This run uses the ASAP7 PDK with modified .lib files. The gates' delay, capacitance and power values were changed, so the results differ from those of the original ASAP7. The other PDK files (.lef, .gds, wire RC) are unchanged.

## src/rtl/div_unit.sv

```systemverilog
// div_unit: iterative 32-bit signed/unsigned restoring divider for DIV/DIVU
// in the EX stage. It holds the pipeline via stall_o while it iterates and
// writes {remainder, quotient} toward HI/LO.
//
// Ports:
//   clk       in   clock
//   rst       in   asynchronous active-high reset
//   start_i   in   DIV/DIVU present in E (held while it sits there)
//   signed_i  in   1 = DIV, 0 = DIVU
//   opa_i     in   dividend (rs), sampled at accept
//   opb_i     in   divisor (rt), sampled at accept
//   annul_i   in   flush/exception cancel, aborts any operation
//   stall_o   out  stall request to the hazard unit (combinational)
//   ready_o   out  one-cycle pulse, result_o valid
//   result_o  out  {remainder -> HI, quotient -> LO}
//   dz_o      out  divide-by-zero flag, pulsed with ready_o
//
// Build option: define DIV_ZERO_FAST_EN to finish a zero-divisor divide in
// one cycle with {dividend, 32'hFFFFFFFF} and a dz_o pulse. Without it a zero
// divisor runs the full iteration and dz_o is tied low.

module div_unit #(
    parameter int unsigned ITER = 32
) (
    input  logic        clk,
    input  logic        rst,
    input  logic        start_i,
    input  logic        signed_i,
    input  logic [31:0] opa_i,
    input  logic [31:0] opb_i,
    input  logic        annul_i,
    output logic        stall_o,
    output logic        ready_o,
    output logic [63:0] result_o,
    output logic        dz_o
);

    localparam int unsigned W  = 32;
    localparam int unsigned CW = 6;

    typedef enum logic [1:0] {
        S_IDLE,
        S_BUSY,
        S_DONE
    } state_t;

    state_t         r_state;
    state_t         w_next;

    logic [W-1:0]   r_rem;
    logic [W-1:0]   r_quo;
    logic [W-1:0]   r_div;
    logic [CW-1:0]  r_cnt;
    logic           r_qneg;
    logic           r_rneg;
    logic           r_ready;
    logic [2*W-1:0] r_result;

    logic           w_accept;
    logic           w_last;
    logic [W-1:0]   w_abs_a;
    logic [W-1:0]   w_abs_b;
    logic [W:0]     w_shift;
    logic           w_ge;
    logic [W-1:0]   w_rem_step;
    logic [W-1:0]   w_quo_step;
    logic [W-1:0]   w_rem_fix;
    logic [W-1:0]   w_quo_fix;

    // Operand magnitudes; -0x80000000 wraps to 0x80000000, which is the
    // correct unsigned magnitude.
    assign w_abs_a = (signed_i && opa_i[W-1]) ? (~opa_i + W'(1)) : opa_i;
    assign w_abs_b = (signed_i && opb_i[W-1]) ? (~opb_i + W'(1)) : opb_i;

    assign w_accept = (r_state == S_IDLE) && start_i && !annul_i;
    assign w_last   = (r_cnt == CW'(ITER - 1));

    // One restoring step on the 33-bit shifted partial remainder.
    assign w_shift    = {r_rem, r_quo[W-1]};
    assign w_ge       = (w_shift >= {1'b0, r_div});
    assign w_rem_step = w_ge ? W'(w_shift - {1'b0, r_div}) : w_shift[W-1:0];
    assign w_quo_step = {r_quo[W-2:0], w_ge};

    // Sign fix applied to the final step as it is registered into result_o.
    assign w_quo_fix = r_qneg ? (~w_quo_step + W'(1)) : w_quo_step;
    assign w_rem_fix = r_rneg ? (~w_rem_step + W'(1)) : w_rem_step;

    // Stall is combinational so the accept cycle itself holds the pipeline.
    assign stall_o = !rst && !annul_i &&
                     (((r_state == S_IDLE) && start_i) || (r_state == S_BUSY));

    // State register
    always_ff @(posedge clk or posedge rst) begin
        if (rst) begin
            r_state <= S_IDLE;
        end else begin
            r_state <= w_next;
        end
    end

    // Next-state logic
    always_comb begin
        w_next = r_state;
        if (annul_i) begin
            w_next = S_IDLE;
        end else begin
            case (r_state)
                S_IDLE: begin
                    if (start_i) begin
`ifdef DIV_ZERO_FAST_EN
                        w_next = (opb_i == '0) ? S_DONE : S_BUSY;
`else
                        w_next = S_BUSY;
`endif
                    end
                end
                S_BUSY: begin
                    if (w_last) begin
                        w_next = S_DONE;
                    end
                end
                S_DONE:  w_next = S_IDLE;
                default: w_next = S_IDLE;
            endcase
        end
    end

    // Datapath and registered outputs; result is captured on entry to DONE
    // so ready_o/result_o are visible during the DONE cycle.
    always_ff @(posedge clk or posedge rst) begin
        if (rst) begin
            r_rem    <= '0;
            r_quo    <= '0;
            r_div    <= '0;
            r_cnt    <= '0;
            r_qneg   <= 1'b0;
            r_rneg   <= 1'b0;
            r_ready  <= 1'b0;
            r_result <= '0;
        end else begin
            r_ready <= 1'b0;
            if (w_accept) begin
                r_rem  <= '0;
                r_quo  <= w_abs_a;
                r_div  <= w_abs_b;
                r_cnt  <= '0;
                r_qneg <= signed_i & (opa_i[W-1] ^ opb_i[W-1]);
                r_rneg <= signed_i & opa_i[W-1];
            end else if (r_state == S_BUSY) begin
                r_rem <= w_rem_step;
                r_quo <= w_quo_step;
                r_cnt <= r_cnt + CW'(1);
            end
            if (w_next == S_DONE) begin
                r_ready <= 1'b1;
                if (r_state == S_IDLE) begin
                    r_result <= {opa_i, {W{1'b1}}};
                end else begin
                    r_result <= {w_rem_fix, w_quo_fix};
                end
            end
        end
    end

`ifdef DIV_ZERO_FAST_EN
    logic r_dz;

    // Zero-divisor fast path: the only way to reach DONE straight from IDLE.
    always_ff @(posedge clk or posedge rst) begin
        if (rst) begin
            r_dz <= 1'b0;
        end else begin
            r_dz <= (r_state == S_IDLE) && (w_next == S_DONE);
        end
    end

    assign dz_o = r_dz;
`else
    assign dz_o = 1'b0;
`endif

    assign ready_o  = r_ready;
    assign result_o = r_result;

endmodule

```

## config.mk

```make
export PLATFORM = asap7
export DESIGN_NAME = div_unit
export DESIGN_NICKNAME = d
export VERILOG_FILES = /design/src/rtl/div_unit.sv
export SDC_FILE = /design/constraint.sdc
export NUM_CORES = 1
export LEC_CHECK = 0
export BUFFER_PORTS_ARGS = -buffer_cell BUFx2_ASAP7_75t_R
export CELL_PAD_IN_SITES_DETAIL_PLACEMENT = 1
export CELL_PAD_IN_SITES_GLOBAL_PLACEMENT = 1
export CORE_ASPECT_RATIO = 0.75
export CORE_MARGIN = 1
export CORE_UTILIZATION = 33
export CORNER = TC
export DETAILED_ROUTE_END_ITERATION = 12
export HOLD_SLACK_MARGIN = 3.0
export PLACE_DENSITY_LB_ADDON = 0.1
export RECOVER_POWER = 50
export SYNTH_ARGS = -nofsm -noshare
export SYNTH_HDL_FRONTEND = slang
export SYNTH_SLANG_ARGS = --single-unit
export TC_NLDM_LIB_FILES = /design/modified/asap7sc7p5t_AO_RVT_TT_nldm_211120.lib /design/modified/asap7sc7p5t_INVBUF_RVT_TT_nldm_220122.lib /design/modified/asap7sc7p5t_OA_RVT_TT_nldm_211120.lib /design/modified/asap7sc7p5t_SIMPLE_RVT_TT_nldm_211120.lib /design/modified/asap7sc7p5t_SEQ_RVT_TT_nldm_220123.lib
export TNS_END_PERCENT = 5
```

## constraint.sdc

```tcl
# times in ps, capacitances in fF
create_clock -name clk -period 1840 [get_ports clk]
set_clock_uncertainty 10 [all_clocks]
set_input_delay 368 -clock clk [delete_from_list [all_inputs] [get_ports clk]]
set_output_delay 368 -clock clk [all_outputs]
set_load 5 [all_outputs]
```

## asap7_excerpts/config.mk

```make
# From asap7/config.mk (excerpt)
# The design's config.mk overrides what is set with ?=.
export DONT_USE_CELLS          = *x1p*_ASAP7* *xp*_ASAP7*
export DONT_USE_CELLS          += SDF* ICG*
export MIN_ROUTING_LAYER       ?= M2
export MIN_CLK_ROUTING_LAYER   ?= M4
export MAX_ROUTING_LAYER       ?= M7
```

## asap7_excerpts/tech.lef

```lef
# From asap7/lef/asap7_tech_1x_201209.lef (excerpt)
LAYER M1
  TYPE ROUTING ;
  DIRECTION VERTICAL ;
  PITCH 0.036 ;
  WIDTH 0.018 ;
END M1
LAYER M2
  TYPE ROUTING ;
  DIRECTION HORIZONTAL ;
  WIDTH 0.018 ;
  PITCH 0.045 0.036 ;
END M2
LAYER M3
  TYPE ROUTING ;
  DIRECTION VERTICAL ;
  PITCH 0.036 ;
  WIDTH 0.018 ;
END M3
LAYER M4
  TYPE ROUTING ;
  DIRECTION HORIZONTAL ;
  PITCH 0.048 ;
  WIDTH 0.024 ;
END M4
LAYER M5
  TYPE ROUTING ;
  DIRECTION VERTICAL ;
  PITCH 0.048 ;
  WIDTH 0.024 ;
END M5
LAYER M6
  TYPE ROUTING ;
  DIRECTION HORIZONTAL ;
  PITCH 0.064 ;
  WIDTH 0.032 ;
END M6
LAYER M7
  TYPE ROUTING ;
  DIRECTION VERTICAL ;
  PITCH 0.064 ;
  WIDTH 0.032 ;
  TYPE ROUTING ;
  DIRECTION VERTICAL ;
END M7
# From asap7/lef/asap7sc7p5t_28_R_1x_220121a.lef (excerpt)
SITE asap7sc7p5t
  CLASS CORE ;
  SIZE 0.054 BY 0.270 ;
END asap7sc7p5t
```

## asap7_excerpts/setRC.tcl

```tcl
# From asap7/setRC.tcl (excerpt)
# kohm/um and fF/um, for estimates until the routed wires are extracted.
set_layer_rc -layer M2 -resistance 4.62311E-02 -capacitance 1.84542E-01
set_layer_rc -layer M3 -resistance 3.63251E-02 -capacitance 1.53955E-01
set_layer_rc -layer M4 -resistance 2.03083E-02 -capacitance 1.89434E-01
set_layer_rc -layer M5 -resistance 1.93005E-02 -capacitance 1.71593E-01
set_layer_rc -layer M6 -resistance 1.18619E-02 -capacitance 1.76146E-01
set_layer_rc -layer M7 -resistance 1.25311E-02 -capacitance 1.47030E-01
set_wire_rc -signal -resistance 3.23151E-02 -capacitance 1.73323E-01
set_wire_rc -clock -resistance 5.13971E-02 -capacitance 1.44549E-01
```

## asap7_excerpts/modified/cells.lib

```liberty
/* Modified .lib (not the original ASAP7 values) */
/* An excerpt, not the whole library; the values are the modified ones that the flow read. Cells:
   for some kinds of gate, the type with the most instances after synthesis of the first run. It
   also covers part of the worst setup path after layout of the first run. Some of that path's arcs
   have their delay table, with only the index points near the path's slews and loads. Of an arc's
   conditions, only those that set its delay on the path are kept. Further tables are examples, with
   their first few index points only. All files have the units and conditions of the first. Other
   cells, attributes and tables are omitted. */
/* /design/modified/asap7sc7p5t_AO_RVT_TT_nldm_211120.lib (modified) */
library (asap7sc7p5t_AO_RVT_TT_nldm_211120) {
  delay_model : table_lookup;
  capacitive_load_unit (1,ff);
  leakage_power_unit : "1pW";
  time_unit : "1ps";
  voltage_unit : "1V";
  input_threshold_pct_fall : 50;
  input_threshold_pct_rise : 50;
  nom_voltage : 0.7;
  output_threshold_pct_fall : 50;
  output_threshold_pct_rise : 50;
  slew_lower_threshold_pct_fall : 10;
  slew_lower_threshold_pct_rise : 10;
  slew_upper_threshold_pct_fall : 90;
  slew_upper_threshold_pct_rise : 90;
  lu_table_template (delay_template_7x7_x1) {
    variable_1 : input_net_transition;
    variable_2 : total_output_net_capacitance;
  }
  cell (AO21x1_ASAP7_75t_R) {
    area : 0.08748;
    leakage_power () {
      value : 121.333;
    }
    pin (Y) {
      direction : output;
      function : "(A1 * A2) + (B)";
      timing () {
        related_pin : "A1";
        timing_sense : positive_unate;
        timing_type : combinational;
        cell_rise (delay_template_7x7_x1) {
          index_1 ("5, 10");
          index_2 ("0.72, 1.44, 2.88");
          values ( \
            "15.1456, 18.1183, 23.5201", \
            "16.152, 19.1233, 24.52" \
          );
        }
      }
    }
    pin (A1) {
      direction : input;
      capacitance : 0.583826;
    }
    pin (A2) {
      direction : input;
      capacitance : 0.598521;
    }
    pin (B) {
      direction : input;
      capacitance : 0.599274;
    }
  }
}
/* /design/modified/asap7sc7p5t_INVBUF_RVT_TT_nldm_220122.lib (modified) */
library (asap7sc7p5t_INVBUF_RVT_TT_nldm_211120) {
  lu_table_template (delay_template_7x7_x1) {
    variable_1 : input_net_transition;
    variable_2 : total_output_net_capacitance;
  }
  cell (BUFx2_ASAP7_75t_R) {
    area : 0.0729;
    leakage_power () {
      value : 197.818;
    }
    pin (Y) {
      direction : output;
      function : "A";
      timing () {
        related_pin : "A";
        timing_sense : positive_unate;
        timing_type : combinational;
        cell_fall (delay_template_7x7_x1) {
          index_1 ("5, 10");
          index_2 ("1.44, 2.88, 5.76");
          values ( \
            "17.5455, 20.4418, 25.4415", \
            "19.1466, 22.0635, 27.0637" \
          );
        }
      }
    }
    pin (A) {
      direction : input;
      capacitance : 0.45948;
    }
  }
  cell (INVx1_ASAP7_75t_R) {
    area : 0.04374;
    leakage_power () {
      value : 48.6009;
    }
    pin (Y) {
      direction : output;
      function : "!A";
      timing () {
        related_pin : "A";
        timing_sense : negative_unate;
        timing_type : combinational;
        cell_rise (delay_template_7x7_x1) {
          index_1 ("5, 10, 20");
          index_2 ("0.72, 1.44");
          values ( \
            "7.04529, 10.0381", \
            "8.87335, 11.8482", \
            "11.8251, 15.574" \
          );
        }
      }
    }
    pin (A) {
      direction : input;
      capacitance : 0.477345;
    }
  }
}
/* /design/modified/asap7sc7p5t_OA_RVT_TT_nldm_211120.lib (modified) */
library (asap7sc7p5t_OA_RVT_TT_nldm_211120) {
  lu_table_template (delay_template_7x7_x1) {
    variable_1 : input_net_transition;
    variable_2 : total_output_net_capacitance;
  }
  power_lut_template (power_template_7x7_x1) {
    variable_1 : input_transition_time;
    variable_2 : total_output_net_capacitance;
  }
  cell (OA21x2_ASAP7_75t_R) {
    area : 0.10206;
    leakage_power () {
      value : 151.149;
    }
    pin (Y) {
      direction : output;
      function : "(A1 * B) + (A2 * B)";
      timing () {
        related_pin : "A2";
        timing_sense : positive_unate;
        timing_type : combinational;
        cell_fall (delay_template_7x7_x1) {
          index_1 ("5, 10, 20");
          index_2 ("1.44, 2.88");
          values ( \
            "32.7744, 37.54", \
            "34.6557, 39.4367", \
            "39.0035, 43.7827" \
          );
        }
      }
      internal_power () {
        related_pin : "B";
        when : "(!A1 * A2)";
        rise_power (power_template_7x7_x1) {
          index_1 ("5, 10, 20");
          index_2 ("1.44, 2.88");
          values ( \
            "0.185363, 0.19432", \
            "0.181411, 0.190098", \
            "0.176945, 0.180967" \
          );
        }
      }
    }
    pin (A1) {
      direction : input;
      capacitance : 0.554684;
    }
    pin (A2) {
      direction : input;
      capacitance : 0.584891;
    }
    pin (B) {
      direction : input;
      capacitance : 0.572654;
    }
  }
}
/* /design/modified/asap7sc7p5t_SIMPLE_RVT_TT_nldm_211120.lib (modified) */
library (asap7sc7p5t_SIMPLE_RVT_TT_nldm_211120) {
  lu_table_template (delay_template_7x7_x1) {
    variable_1 : input_net_transition;
    variable_2 : total_output_net_capacitance;
  }
  power_lut_template (power_template_7x7_x1) {
    variable_1 : input_transition_time;
    variable_2 : total_output_net_capacitance;
  }
  cell (AND2x2_ASAP7_75t_R) {
    area : 0.08748;
    leakage_power () {
      value : 244.151;
    }
    pin (Y) {
      direction : output;
      function : "(A * B)";
      timing () {
        related_pin : "A";
        timing_sense : positive_unate;
        timing_type : combinational;
        cell_rise (delay_template_7x7_x1) {
          index_1 ("5, 10, 20");
          index_2 ("1.44, 2.88, 5.76");
          values ( \
            "24.9194, 29.5145, 37.4981", \
            "26.4728, 31.054, 39.0684", \
            "29.4333, 34.0067, 42.0006" \
          );
        }
      }
    }
    pin (A) {
      direction : input;
      capacitance : 0.338328;
    }
    pin (B) {
      direction : input;
      capacitance : 0.368425;
    }
  }
  cell (MAJx2_ASAP7_75t_R) {
    area : 0.13122;
    leakage_power () {
      value : 271.365;
    }
    pin (Y) {
      direction : output;
      function : "(A * B) + (A * C) + (B * C)";
      timing () {
        related_pin : "A";
        timing_sense : positive_unate;
        timing_type : combinational;
        cell_rise (delay_template_7x7_x1) {
          index_1 ("5, 10");
          index_2 ("1.44, 2.88, 5.76");
          values ( \
            "25.9497, 30.5544, 38.3729", \
            "27.7162, 32.3117, 40.1298" \
          );
        }
      }
    }
    pin (A) {
      direction : input;
      capacitance : 0.460166;
    }
    pin (B) {
      direction : input;
      capacitance : 0.868337;
    }
    pin (C) {
      direction : input;
      capacitance : 0.738438;
    }
  }
  cell (NAND2x1_ASAP7_75t_R) {
    area : 0.08748;
    leakage_power () {
      value : 85.7614;
    }
    pin (Y) {
      direction : output;
      function : "(!A) + (!B)";
      timing () {
        related_pin : "A";
        timing_sense : negative_unate;
        timing_type : combinational;
        cell_rise (delay_template_7x7_x1) {
          index_1 ("20, 40");
          index_2 ("0.72, 1.44, 2.88");
          values ( \
            "16.5382, 19.6922, 25.8175", \
            "22.3981, 26.5863, 33.7525" \
          );
        }
      }
    }
    pin (A) {
      direction : input;
      capacitance : 1.01989;
    }
    pin (B) {
      direction : input;
      capacitance : 1.02004;
    }
  }
  cell (NOR2x1_ASAP7_75t_R) {
    area : 0.08748;
    leakage_power () {
      value : 120.632;
    }
    pin (Y) {
      direction : output;
      function : "(!A * !B)";
      timing () {
        related_pin : "A";
        timing_sense : negative_unate;
        timing_type : combinational;
        cell_rise (delay_template_7x7_x1) {
          index_1 ("5, 10, 20");
          index_2 ("0.72, 1.44, 2.88");
          values ( \
            "9.97086, 12.985, 18.923", \
            "11.5862, 14.6242, 20.593", \
            "14.151, 17.5314, 23.5323" \
          );
        }
      }
    }
    pin (A) {
      direction : input;
      capacitance : 1.05143;
    }
    pin (B) {
      direction : input;
      capacitance : 1.06804;
    }
  }
  cell (OR3x1_ASAP7_75t_R) {
    area : 0.08748;
    leakage_power () {
      value : 106.689;
    }
    pin (Y) {
      direction : output;
      function : "(A) + (B) + (C)";
      timing () {
        related_pin : "C";
        timing_sense : positive_unate;
        timing_type : combinational;
        cell_fall (delay_template_7x7_x1) {
          index_1 ("20, 40, 80, 160");
          index_2 ("0.72, 1.44, 2.88, 5.76");
          values ( \
            "39.888, 44.4855, 52.0703, 65.2492", \
            "44.6085, 49.2513, 56.8886, 70.0303", \
            "51.3677, 56.2077, 64.1102, 77.4803", \
            "61.3723, 66.5469, 74.8859, 88.7502" \
          );
        }
      }
    }
    pin (A) {
      direction : input;
      capacitance : 0.615169;
    }
    pin (B) {
      direction : input;
      capacitance : 0.575184;
    }
    pin (C) {
      direction : input;
      capacitance : 0.575482;
    }
  }
  cell (TIEHIx1_ASAP7_75t_R) {
    area : 0.04374;
    leakage_power () {
      value : 1.51692;
    }
    pin (H) {
      direction : output;
      function : "1";
    }
  }
  cell (XNOR2x2_ASAP7_75t_R) {
    area : 0.16038;
    leakage_power () {
      value : 300.402;
    }
    pin (Y) {
      direction : output;
      function : "(A * B) + (!A * !B)";
      timing () {
        related_pin : "B";
        timing_sense : negative_unate;
        timing_type : combinational;
        when : "!A";
        cell_fall (delay_template_7x7_x1) {
          index_1 ("10, 20");
          index_2 ("1.44, 2.88");
          values ( \
            "57.6932, 63.5584", \
            "61.9459, 67.8505" \
          );
        }
      }
      internal_power () {
        related_pin : "B";
        when : "!A";
        rise_power (power_template_7x7_x1) {
          index_1 ("5, 10");
          index_2 ("1.44, 2.88");
          values ( \
            "0.39665, 0.402998", \
            "0.393443, 0.399528" \
          );
        }
      }
    }
    pin (A) {
      direction : input;
      capacitance : 0.84621;
    }
    pin (B) {
      direction : input;
      capacitance : 0.818103;
    }
  }
}
/* /design/modified/asap7sc7p5t_SEQ_RVT_TT_nldm_220123.lib (modified) */
library (asap7sc7p5t_SEQ_RVT_TT_nldm_220123) {
  lu_table_template (delay_template_7x7) {
    variable_1 : input_net_transition;
    variable_2 : total_output_net_capacitance;
  }
  power_lut_template (passive_power_template_7x1) {
    variable_1 : input_transition_time;
  }
  cell (DFFASRHQNx1_ASAP7_75t_R) {
    area : 0.37908;
    leakage_power () {
      value : 432.832;
    }
    pin (QN) {
      direction : output;
      function : "IQN";
      timing () {
        related_pin : "CLK";
        timing_sense : non_unate;
        timing_type : rising_edge;
        cell_rise (delay_template_7x7) {
          index_1 ("5, 10");
          index_2 ("0.72, 1.44, 2.88");
          values ( \
            "72.8261, 80.1911, 92.3023", \
            "75.2752, 82.6378, 94.7572" \
          );
        }
      }
    }
    pin (CLK) {
      direction : input;
      capacitance : 0.384206;
      internal_power () {
        when : "(!D * !RESETN * !SETN * !QN)";
        rise_power (passive_power_template_7x1) {
          index_1 ("5, 10, 20");
          values ( \
            "0.19759, 0.19544, 0.191829" \
          );
        }
      }
    }
    pin (D) {
      direction : input;
      capacitance : 0.466194;
    }
    pin (RESETN) {
      direction : input;
      capacitance : 0.614026;
    }
    pin (SETN) {
      direction : input;
      capacitance : 0.895944;
    }
    ff (IQN,IQNN) {
      clear : "!SETN";
      clocked_on : "CLK";
      next_state : "!D";
      preset : "!RESETN";
    }
  }
}
```

Results with the modified .lib:
== Word level (Yosys, flattened, before mapping) ==
Index checks and enable logic that the tools add are counted.
Cells by class
  add/subtract/negate cells: 6
  mux-type cells: 17
  equality and inequality tests: 3
  reduce and logical (&&, ||, !) cells: 11
  bitwise logic cells: 7
  $lt $le $gt $ge: 1
Operator list (count)
  $mux 32: 9
  $add 32x1->32 const B: 4
  $not 32->32: 4
  $mux 64: 1
  $ge 33x32->1: 1
  $sub 32x32->32: 1
  $mux 6: 2
  $add 6x1->6 const B: 1
  $eq 6x5->1 const B: 1
  $logic_and 1x1->1: 6
  $mux 2: 3
  $pmux 2 s2: 1
  $and 1x1->1: 2
  $eq 2x1->1 const B: 1
  $eq 2x2->1 const B: 1
  $logic_not 1->1: 2
  $logic_not 2->1: 1
  $reduce_bool 2->1: 1
  $logic_or 1x1->1: 1
  $mux 1: 1
  $xor 1x1->1: 1
Storage, ports and cells
  register bits after elaboration: 171
  input bits: 69
  output and inout bits: 67
  word-level logic and storage cells: 54

== Longest topological paths before layout ==
Gate-level depths: netlist of the first run.
  word-level depth: 6
  depth in mapped cells: 19
  depth with buffers taken out: 15

== Worst setup path before layout of the first run ==
Ideal clock, no wire load.
  path type: input to output
  start: input port rst
  end: output port stall_o
  required time: 1462.0 ps
  slack: 517.5 ps
  path buffers: 0
  stages on the path: 2
  arrival: 944.5 ps
  cell sequence: INVx1 OA21x2
On the way
  word-level cells in the longest chain between the ends: 3
RTL lines
  start: declaration: line 26  | input logic rst,
  $logic_not 1->1 (no line)
  $logic_and 1x1->1 (2 in series): line 89  | assign stall_o = !rst && !annul_i &&
  end: declaration: line 32  | output logic stall_o,
No other way between the ends.

== Final worst setup path of the first run ==
  start: input port opb_i[3]
  end: register r_div[30]
On the way
  word-level cells in the longest chain between the ends: 3
RTL lines
  start: declaration: line 30  | input logic [31:0] opb_i,
  $not 32->32: line 73  | assign w_abs_b = (signed_i && opb_i[W-1]) ? (~opb_i + W'(1)) : opb_i;
  $add 32x1->32: line 73
  $mux 32: line 73
  end signal: assignment: line 145  | r_div <= w_abs_b;
  end: declaration: line 52  | logic [W-1:0] r_div;
No other way between the ends.
A chain may end at the register's enable or synchronous reset.

== Cells and area after synthesis of the first run, for the excerpt's cell types ==
Instances and area
  DFFASRHQNx1: count 170, total area 64.444 um^2
  INVx1: count 142, total area 6.211 um^2
  AO21x1: count 130, total area 11.372 um^2
  OA21x2: count 120, total area 12.247 um^2
  AND2x2: count 114, total area 9.973 um^2
  NAND2x1: count 105, total area 9.185 um^2
  XNOR2x2: count 100, total area 16.038 um^2
  BUFx2: count 97, total area 7.071 um^2
  OR3x1: count 66, total area 5.774 um^2
  NOR2x1: count 18, total area 1.575 um^2
  MAJx2: count 14, total area 1.837 um^2
  TIEHIx1: count 1, total area 0.044 um^2
  types not in the excerpt (30): count 484, total area 60.478 um^2
  all cells: count 1561, total area 206.249 um^2

== Cell delays on the worst setup path of the routed design of the first run ==
Loads are pin plus wire capacitance. Wire resistance can move a delay away from a plain table lookup.
Start of the path
  path type: input to register
  input arrival: 368.0 ps
Arc by arc
  BUFx2: arc A -> Y, edges fall -> fall, input wire delay 0.0 ps, input transition 0.1 ps, load 2.95 fF, arc delay 18.9 ps
  OR5x1: arc D -> Y, edges fall -> fall, input wire delay 0.1 ps, input transition 14.1 ps, load 5.74 fF, arc delay 88.5 ps
  OR4x1: arc D -> Y, edges fall -> fall, input wire delay 2.6 ps, input transition 68.2 ps, load 3.45 fF, arc delay 76.0 ps
  OR3x1: arc C -> Y, edges fall -> fall, input wire delay 0.4 ps, input transition 43.9 ps, load 3.21 fF, arc delay 58.9 ps
  OR5x1: arc E -> Y, edges fall -> fall, input wire delay 0.5 ps, input transition 37.9 ps, load 4.25 fF, arc delay 87.7 ps
  OR4x1: arc D -> Y, edges fall -> fall, input wire delay 0.6 ps, input transition 54.6 ps, load 3.29 fF, arc delay 72.9 ps
  OR4x1: arc D -> Y, edges fall -> fall, input wire delay 0.5 ps, input transition 42.2 ps, load 4.14 fF, arc delay 74.8 ps
  OR5x1: arc E -> Y, edges fall -> fall, input wire delay 0.8 ps, input transition 49.9 ps, load 1.09 fF, arc delay 70.6 ps
  OR3x1: arc C -> Y, edges fall -> fall, input wire delay 0.1 ps, input transition 24.3 ps, load 2.56 fF, arc delay 51.2 ps
  OR3x1: arc C -> Y, edges fall -> fall, input wire delay 0.4 ps, input transition 31.9 ps, load 3.13 fF, arc delay 55.9 ps
  OR3x1: arc C -> Y, edges fall -> fall, input wire delay 0.4 ps, input transition 36.9 ps, load 2.05 fF, arc delay 51.7 ps
  NAND2x1: arc A -> Y, edges fall -> rise, input wire delay 0.1 ps, input transition 27.7 ps, load 0.91 fF, arc delay 19.7 ps
  XNOR2x2: arc B -> Y, edges rise -> fall, input wire delay 0.1 ps, input transition 19.9 ps, load 0.72 fF, arc delay 58.9 ps
  OA21x2: arc A2 -> Y, edges fall -> fall, input wire delay 0.1 ps, input transition 15.3 ps, load 0.52 fF, arc delay 33.9 ps
At the end point
  arrival: 1194.4 ps
  required time: 1891.4 ps
  slack: 697.0 ps

Results with the modified .lib:
==> flow_summary.json, run 1 <==
{
  "dp.final_hpwl_um": 4440,
  "synthCells": 1561,
  "use_m3_pct": 16.0,
  "cts_resized": 0,
  "viasPerCell": 7.91,
  "end_kind": "flop",
  "num-fill-cells": 3709,
  "leakage_uw": 0.211,
  "grt_pass1_vias": 14060,
  "drc": 0,
  "switching_share_pct": 48.5,
  "mostFrequentLayoutCells": "170 x DFFASRHQNx1, 170 x TIEHIx1, 142 x INVx1",
  "combPwrFrac_pct": 59.2,
  "synthDistinctLibCells": 42,
  "failed_checks": "slew limit",
  "final_util_pct": 37.8,
  "setup_viol": 0,
  "boundaryPins": 136,
  "yosys_warnings": 1,
  "fin_crit_sh_pct": 62.1,
  "slew_headroom_pct": -24.5,
  "rsz0062_at_grt": "no",
  "clockPowerShare_pct": 19.0,
  "ctsHoldBuffers": 0,
  "dpl_cell_area_um2": 223,
  "dp.cells": 1978,
  "p_switching_uw": 282,
  "slew_violations": 88,
  "avgSynthCellArea_um2": 0.132,
  "arrival_ps": 1194,
  "port_buffers": 134,
  "h-tree-depth": 4,
  "clockRootBuffer": "BUFx8",
  "diodes": 0,
  "start_kind": "input pin",
  "yosysSeqAreaShare_pct": 31.2,
  "die_width_um": 30.9,
  "required_ps": 1891,
  "tritoncts": "done",
  "clk_pin_slew_ps": 13,
  "detail_route.iter0.violations": 413,
  "syn2layout_area_growth_pct": 12.8,
  "gr-total-overflow": 0,
  "layout-drive-gt1-share_pct": 37.5,
  "antenna_left": 0,
  "status": "finished, violations left",
  "ys_ff_latch": 170,
  "maxCapViolCount": 0,
  "cts_sinks": 170,
  "crit_type": "in2reg",
  "peakVddDrop_uv": 809,
  "final_cells": 2011,
  "path_max_fanout": 5,
  "busiest_layer": "M2",
  "fmax_mhz": 875,
  "p_int_uw": 299,
  "dieArea_um2": 730,
  "period_needed_ps": 1143,
  "vias": 15917,
  "nets": 1870,
  "grt_start_max_net_pins": 100,
  "design_area_um2": 233,
  "gr-usage-all-layers_pct": 9.53,
  "num_rows": 79,
  "gr-usage-m4_pct": 2.31,
  "dieHeight_um": 23.7,
  "holdCritPathClass": "reg2reg",
  "tightestPinTransition_ps": 399,
  "grt_pass1_wl_um": 8560,
  "synth_area_um2": 206,
  "seqPwrFrac_pct": 21.8,
  "max-clock-path-buffers": 2,
  "holdWs_ps": 73.9,
  "finalWirelength_um": 5840,
  "detail_route.wl_per_cell_um": 2.90,
  "m2_usage_pct": 26.4,
  "setup_tns_ps": 0,
  "final-hold-violation-count": 0,
  "gp_congestion": 0.588,
  "numCtsBuffers": 17,
  "insertion_delay_ps": 77,
  "power_density_nw_per_um2": 2500,
  "post-cts-setup-buffer-count": 0,
  "start_util_pct": 33.5,
  "first_pass_iters": 4,
  "core_area_um2": 615
}
metal layers:
metal  part of all wire, %  wire length [µm]
M2                      49              2860
M3                      41              2410
M4                     6.9               402
M5                     2.8               164
M6                       0                 0
M7                       0                 0
area by class of cell:
type	instances	area [µm²]	area share, %
clock buffer	19	5.95	2.56
clock inverter	13	3.06	1.32
inverter	142	6.21	2.67
multi-input combinational	1149	128	55.2
sequential	170	64.4	27.7
tap	198	5.77	2.48
tie	171	7.48	3.22
timing repair buffer	149	11.4	4.89
sequential cells by signal, indices dropped and copies added, names as in the netlist:
register and flops:
r_div 32, r_cnt 6, r_qneg 1, r_rem 32
r_quo 32, r_rneg 1, r_state 1, result_o 64
ready_o 1
stage by stage:
step                power, µW  worst slack [ps]
floorplan                 407               517
global placement          467               614
detailed placement        469               610
CTS                       581               693
global route              606               671
finish                    581               697
power by group through the flow:
| stage | Sequential, µW | Clock, µW | Combinational (µW) |
|---|---|---|---|
| after floorplan | 111 | 0 | 296 |
| after global placement | 127 | 0 | 340 |
| after detailed placement | 127 | 0 | 341 |
| after CTS | 126 | 113 | 343 |
| after global routing | 129 | 116 | 361 |
| final | 127 | 111 | 344 |
path summary, 6_finish.rpt:
kind,cells past startpoint,slack (ps),startpoint,end
worst max-delay path,14,697,opb_i[3],r_div[30]
worst max register to register,14,815,r_div[6],result_o[61]
min in group asynchronous,3,342,rst,r_quo[20]
worst min register to register,2,74,result_o[5],result_o[5]
worst min-delay path,2,74,result_o[5],result_o[5]
max in group asynchronous,4,1257,rst,r_div[18]
cells in the mapped netlist (all sizes together):
master	instances	area (µm²)
OR5	7	0.816
MAJ	14	1.84
TIEHI	1	0.0437
OA31	9	1.97
TIELO	1	0.0437
NOR3	13	2.08
AO32	12	1.40
AND4	31	3.16
INV	142	6.21
AOI211	1	0.175
OR3	66	5.77
XOR2	60	9.62
NAND3	7	1.12
NOR2	18	1.57
OAI22	30	4.37
OAI21	56	6.53
DFFASRHQN	170	64.4
AO21	130	11.4
AND2	114	9.97
AOI22	4	0.583
XNOR2	100	16.0
AO211	6	1.40
AO222	1	0.175
AO22	12	1.57
OA22	2	0.292
OA222	2	0.350
OA33	2	0.292
AND5	10	1.17
AOI221	3	0.612
BUF	98	7.16
OA221	1	0.233
AOI21	26	3.03
AO31	8	1.87
NAND2	105	9.19
OR2	33	2.89
FA	1	0.204
OA211	26	3.03
AND3	82	7.17
AO221	10	1.46
OR4	27	2.76
OA21	120	12.2
worst max-delay path, cell delays in order:
cell and delay (ps):
BUFx2 19, OR5x1 89, OR4x1 76, OR3x1 59, OR5x1 88, OR4x1 73
OR4x1 75, OR5x1 71, OR3x1 51, OR3x1 56, OR3x1 52, NAND2x1 20
XNOR2x2 59, OA21x2 34
cell families (layout without fill, tap and decap cells):
logic type	Yosys count	in the layout	synth area share, %
simple gates	513	513	23.1
compound gates	461	461	25.7
other cells	2	171	0.0424
fa+ha+maj	15	15	0.990
flops	170	170	31.2
xor+xnor	160	160	12.4
buf+inv	240	323	6.48
(Power assumes the default switching activity.)
==> run 2: changes to the inputs <==
clock period = 1120 ps   (was 1840 ps; I/O delays follow)
Results with the modified .lib:
==> run 2 against run 1 <==
  * Combinational power rose by 64%
  * Global-route usage barely moved
  * Largest power group unchanged
  * Largest cell class unchanged
  * Cell area rose by 0.13%
  * The run still ends with slew limit unresolved
  * Clock power rose by 68%
  * Routed wire length fell by 0.22%
  * First-iteration DRC count fell by 3.9%
  * Sequential power rose by 63%
  * Register-to-register slack got worse by 630 ps
  * Power rose by 65%
  * Core utilization barely moved
==> flow_summary.json, run 2 (synthesized netlist as in run 1, its figures left out) <==
{
  "status": "finished, violations left",
  "failed_checks": "slew limit",
  "end_kind": "flop",
  "clk_pin_slew_ps": 15,
  "final-hold-violation-count": 0,
  "crit_start": "opb_i[3]",
  "fmax_mhz": 1020,
  "start_kind": "input pin",
  "holdWs_ps": 73.4,
  "path_max_fanout": 5,
  "dp.cells": 1982,
  "grt_pass1_vias": 14317,
  "path_delay_family": "simple AND/OR/NAND/NOR gates",
  "cts_resized": 0,
  "viasPerCell": 7.89,
  "reg2reg_to": "result_o[61]",
  "ctsHoldBuffers": 0,
  "reg2reg_from": "r_rem[10]",
  "power_density_nw_per_um2": 4120,
  "dieArea_um2": 730,
  "tightestPinTransition_ps": 407,
  "largest_reg_flops": 64,
  "num_rows": 79,
  "setup_slack_ps": 141,
  "max-clock-path-buffers": 2,
  "rsz0062_at_grt": "no",
  "insertion_delay_ps": 76,
  "drc": 0,
  "slew_headroom_pct": -27.2,
  "cpMostUsedCell": "OR3x1",
  "crit_type": "in2reg",
  "peakVddDrop_uv": 1410,
  "cts_sinks": 170,
  "layout-drive-gt1-share_pct": 37.6,
  "gp_congestion": 0.588,
  "mostFrequentLayoutCells": "170 x DFFASRHQNx1, 170 x TIEHIx1, 142 x INVx1",
  "die_width_um": 30.9,
  "path_buf_inv": 1,
  "first_pass_iters": 4,
  "fin_crit_sh_pct": 87.4,
  "gr-total-overflow": 0,
  "clockRootBuffer": "BUFx8",
  "grt_start_max_net_pins": 100,
  "total_power_uw": 959,
  "gr-usage-all-layers_pct": 9.53,
  "detail_route.iter0.violations": 397,
  "vias": 15895,
  "leakage_uw": 0.211,
  "required_ps": 1171,
  "dieHeight_um": 23.7,
  "grt_pass1_wl_um": 8610,
  "maxCapViolCount": 0,
  "hp-start": "result_o[5]",
  "slew_violations": 97,
  "detail_route.wl_per_cell_um": 2.89,
  "finalWirelength_um": 5820,
  "slowest_delay_ps": 87,
  "period_needed_ps": 979,
  "core_area_um2": 615,
  "nets": 1873,
  "holdCritPathClass": "reg2reg",
  "antenna_left": 0,
  "syn2layout_area_growth_pct": 12.9,
  "min_to": "result_o[5]",
  "post-cts-setup-buffer-count": 0,
  "diodes": 0,
  "slowest_stage": "OR5x1",
  "holdPathStages": 2,
  "crit_chain": "BUFx2 -> OR5x1 -> OR4x1 -> OR3x1 -> OR5x1 -> OR4x1 -> OR4x1 -> OR5x1 -> OR3x1 -> OR3x1 -> OR3x1 -> NAND2x1 -> XNOR2x2 -> OA21x2",
  "setup_viol": 0,
  "arrival_ps": 1031,
  "dp.final_hpwl_um": 4410,
  "final_cells": 2014,
  "h-tree-depth": 4,
  "setup_tns_ps": 0,
  "start_util_pct": 33.5,
  "r2r_slack_ps": 180,
  "numCtsBuffers": 17,
  "rr_worst_depth": 13,
  "dp_slack_ps": 56.3,
  "port_buffers": 134,
  "tritoncts": "done",
  "boundaryPins": 136
}
==> run 2: cell count changes in the layout (fill, tap and decap cells not counted), sizes merged <==
cell  previous run  this run
BUF            168       172
INV            148       147
==> run 2: cell type report <==
class / count / area (µm²)
inverters: 142 / 6.21
multi-input cells: 1149 / 128
flip-flops and latches: 170 / 64.4
tie cells: 171 / 7.48
repair buffers: 152 / 11.4
fillers: 3673 / 382
clock inverters: 12 / 3.00
well taps: 198 / 5.77
clock buffers: 20 / 6.27
==> run 2: worst min-delay path: stages, from the launching register on <==
cell and delay [ps]:
DFFASRHQNx1 73, INVx1 12, AO21x1 19
==> run 2: routing by layer <==
layer	up-vias	wire [µm]	track usage, %
M1	5738	-	-
M2	9304	2880	26.5
M3	744	2430	16.2
M4	109	360	1.97
M5	0	148	2.19
M6	0	0	0
M7	-	0	0
==> run 2: metrics by stage <==
stage | utilization, % | cell area, µm²
after CTS | 37.9 | 233
after floorplan | - | 214
after global routing | 37.9 | 233
after global placement | 36.4 | 224
final | 37.9 | 233
after detailed placement | 36.4 | 224
==> run 2: how the worst max path moves through the flow <==
| stage | endpoint | slack (ps) | depth (start not counted) |
|---|---|---|---|
| after floorplan | stall_o | 85 | 2 |
| after global placement | r_div[30] | 58 | 14 |
| after detailed placement | r_div[30] | 56 | 14 |
| after CTS | r_div[30] | 137 | 14 |
| after global routing | r_div[30] | 118 | 14 |
| final | r_div[30] | 141 | 14 |
==> run 2: power breakdown <==
part | switching [µW] | total, µW | internal, µW
Combinational | 318 | 565 | 247
Sequential | 61.6 | 207 | 145
Clock | 83.1 | 187 | 104
==> run 3: changes to the inputs <==
CORE_ASPECT_RATIO = default   (was 0.75)
Results with the modified .lib:
==> run 3 against run 2 <==
  * The flow still finishes with violations (slew limit)
  * Maximum frequency down 0.32%
  * Hold slack better by 0.41 ps
  * Cell area down 0.41%
==> flow_summary.json, run 3 (synthesized netlist as in run 1, its figures left out) <==
{
  "status": "finished, violations left",
  "failed_checks": "slew limit",
  "gr-usage-all-layers_pct": 9.05,
  "insertion_delay_ps": 76,
  "setup_tns_ps": 0,
  "mostFrequentLayoutCells": "170 x DFFASRHQNx1, 170 x TIEHIx1, 142 x INVx1",
  "die_width_um": 27.0,
  "maxCapViolCount": 0,
  "nets": 1869,
  "slew_headroom_pct": -21.7,
  "grt_pass1_wl_um": 8190,
  "combPwrFrac_pct": 58.4,
  "tightestPinTransition_ps": 389,
  "final_cells": 1996,
  "p_switching_uw": 452,
  "port_buffers": 134,
  "required_ps": 1171,
  "arrival_ps": 1033,
  "clockRootBuffer": "BUFx8",
  "path_max_fanout": 5,
  "wl_m3_um": 2290,
  "cts_resized": 0,
  "syn2layout_area_growth_pct": 12.5,
  "ctsHoldBuffers": 0,
  "core_area_um2": 620,
  "cts_sinks": 170,
  "period_needed_ps": 982,
  "post-cts-setup-buffer-count": 0,
  "multi_input_area_um2": 128,
  "seqPwrFrac_pct": 21.9,
  "setup_viol": 0,
  "max-clock-path-buffers": 2,
  "final-hold-violation-count": 0,
  "finalWirelength_um": 5510,
  "drc": 0,
  "num-fill-cells": 3707,
  "drt-m2-wl_um": 2780,
  "clk_pin_slew_ps": 13,
  "slew_violations": 124,
  "fmax_mhz": 1020,
  "first_pass_iters": 5,
  "dieArea_um2": 729,
  "switching_share_pct": 47.5,
  "num_rows": 92,
  "grt_pass1_vias": 13651,
  "h-tree-depth": 4,
  "boundaryPins": 136,
  "clockPowerShare_pct": 19.7,
  "fin_crit_sh_pct": 87.7,
  "gp_congestion": 0.568,
  "viasPerCell": 7.72,
  "grt_start_max_net_pins": 100,
  "dieHeight_um": 27.0,
  "start_util_pct": 33.3,
  "peakVddDrop_uv": 1300,
  "end_kind": "flop",
  "start_kind": "input pin",
  "holdCritPathClass": "reg2reg",
  "largest_reg_flops": 64,
  "crit_type": "in2reg",
  "antenna_left": 0,
  "final_util_pct": 37.4,
  "detail_route.wl_per_cell_um": 2.76,
  "leakage_uw": 0.210,
  "layout-drive-gt1-share_pct": 37.4,
  "tritoncts": "done",
  "vias": 15406,
  "dp.cells": 1964,
  "diodes": 0,
  "holdWs_ps": 73.8,
  "dp.final_hpwl_um": 4210,
  "numCtsBuffers": 17,
  "power_density_nw_per_um2": 4100,
  "total_power_uw": 950,
  "p_int_uw": 498,
  "rsz0062_at_grt": "no",
  "wl_m4_um": 297,
  "gr-total-overflow": 0,
  "seq_area_um2": 64.4,
  "detail_route.iter0.violations": 246
}
==> run 3: per-stage QoR <==
step / setup WS [ps] / cell area (µm²)
after floorplan: 85.5 / 214
after global placement: 66.6 / 223
after detailed placement: 61.4 / 223
after CTS: 143 / 232
after global routing: 128 / 232
final: 138 / 232
==> run 3: worst max-delay path, cell delays in order <==
cell     delay [ps]
BUFx2            19
OR5x1            79
OR4x1            71
OR3x1            57
OR5x1            88
OR4x1            73
OR4x1            72
OR5x1            71
OR3x1            50
OR3x1            55
OR3x1            52
NAND2x1          20
XNOR2x2          63
OA21x2           34
==> run 3: layout make-up <==
| type | count | share of cell area, % |
|---|---|---|
| multi-input combinational | 1149 | 55.3 |
| inverter | 142 | 2.68 |
| sequential | 170 | 27.8 |
| timing repair buffer | 148 | 4.78 |
| clock buffer | 22 | 2.82 |
| tap | 184 | 2.31 |
| clock inverter | 10 | 1.08 |
| tie | 171 | 3.22 |
==> run 3: layer usage <==
layer / share of wire (%) / vias up / GRT usage [%]
M4: 5.4 / 89 / 2.21
M5: 2.5 / 2 / 2.08
M7: 0 / - / 0
M3: 42 / 530 / 15.3
M6: 0 / 0 / 0
M2: 50 / 9055 / 25.1
M1: - / 5730 / -
==> run 3: worst paths after layout <==
| path | startpoint | end | slack (ps) | depth (start not counted) |
|---|---|---|---|---|
| setup reg to reg | r_rem[7] | result_o[61] | 192 | 14 |
| setup / recovery | opb_i[3] | r_div[30] | 138 | 14 |
| hold reg to reg | result_o[5] | result_o[5] | 74 | 2 |
| min in group asynchronous | rst | result_o[36] | 158 | 2 |
| max in group asynchronous | rst | result_o[11] | 743 | 3 |
| hold / removal | result_o[5] | result_o[5] | 74 | 2 |
==> run 3: power groups by stage <==
stage	clock, µW	combinational, µW	sequential [µW]
after floorplan	0	487	182
after global routing	197	586	213
final	187	555	209
after CTS	191	556	208
after global placement	0	553	210
after detailed placement	0	556	210
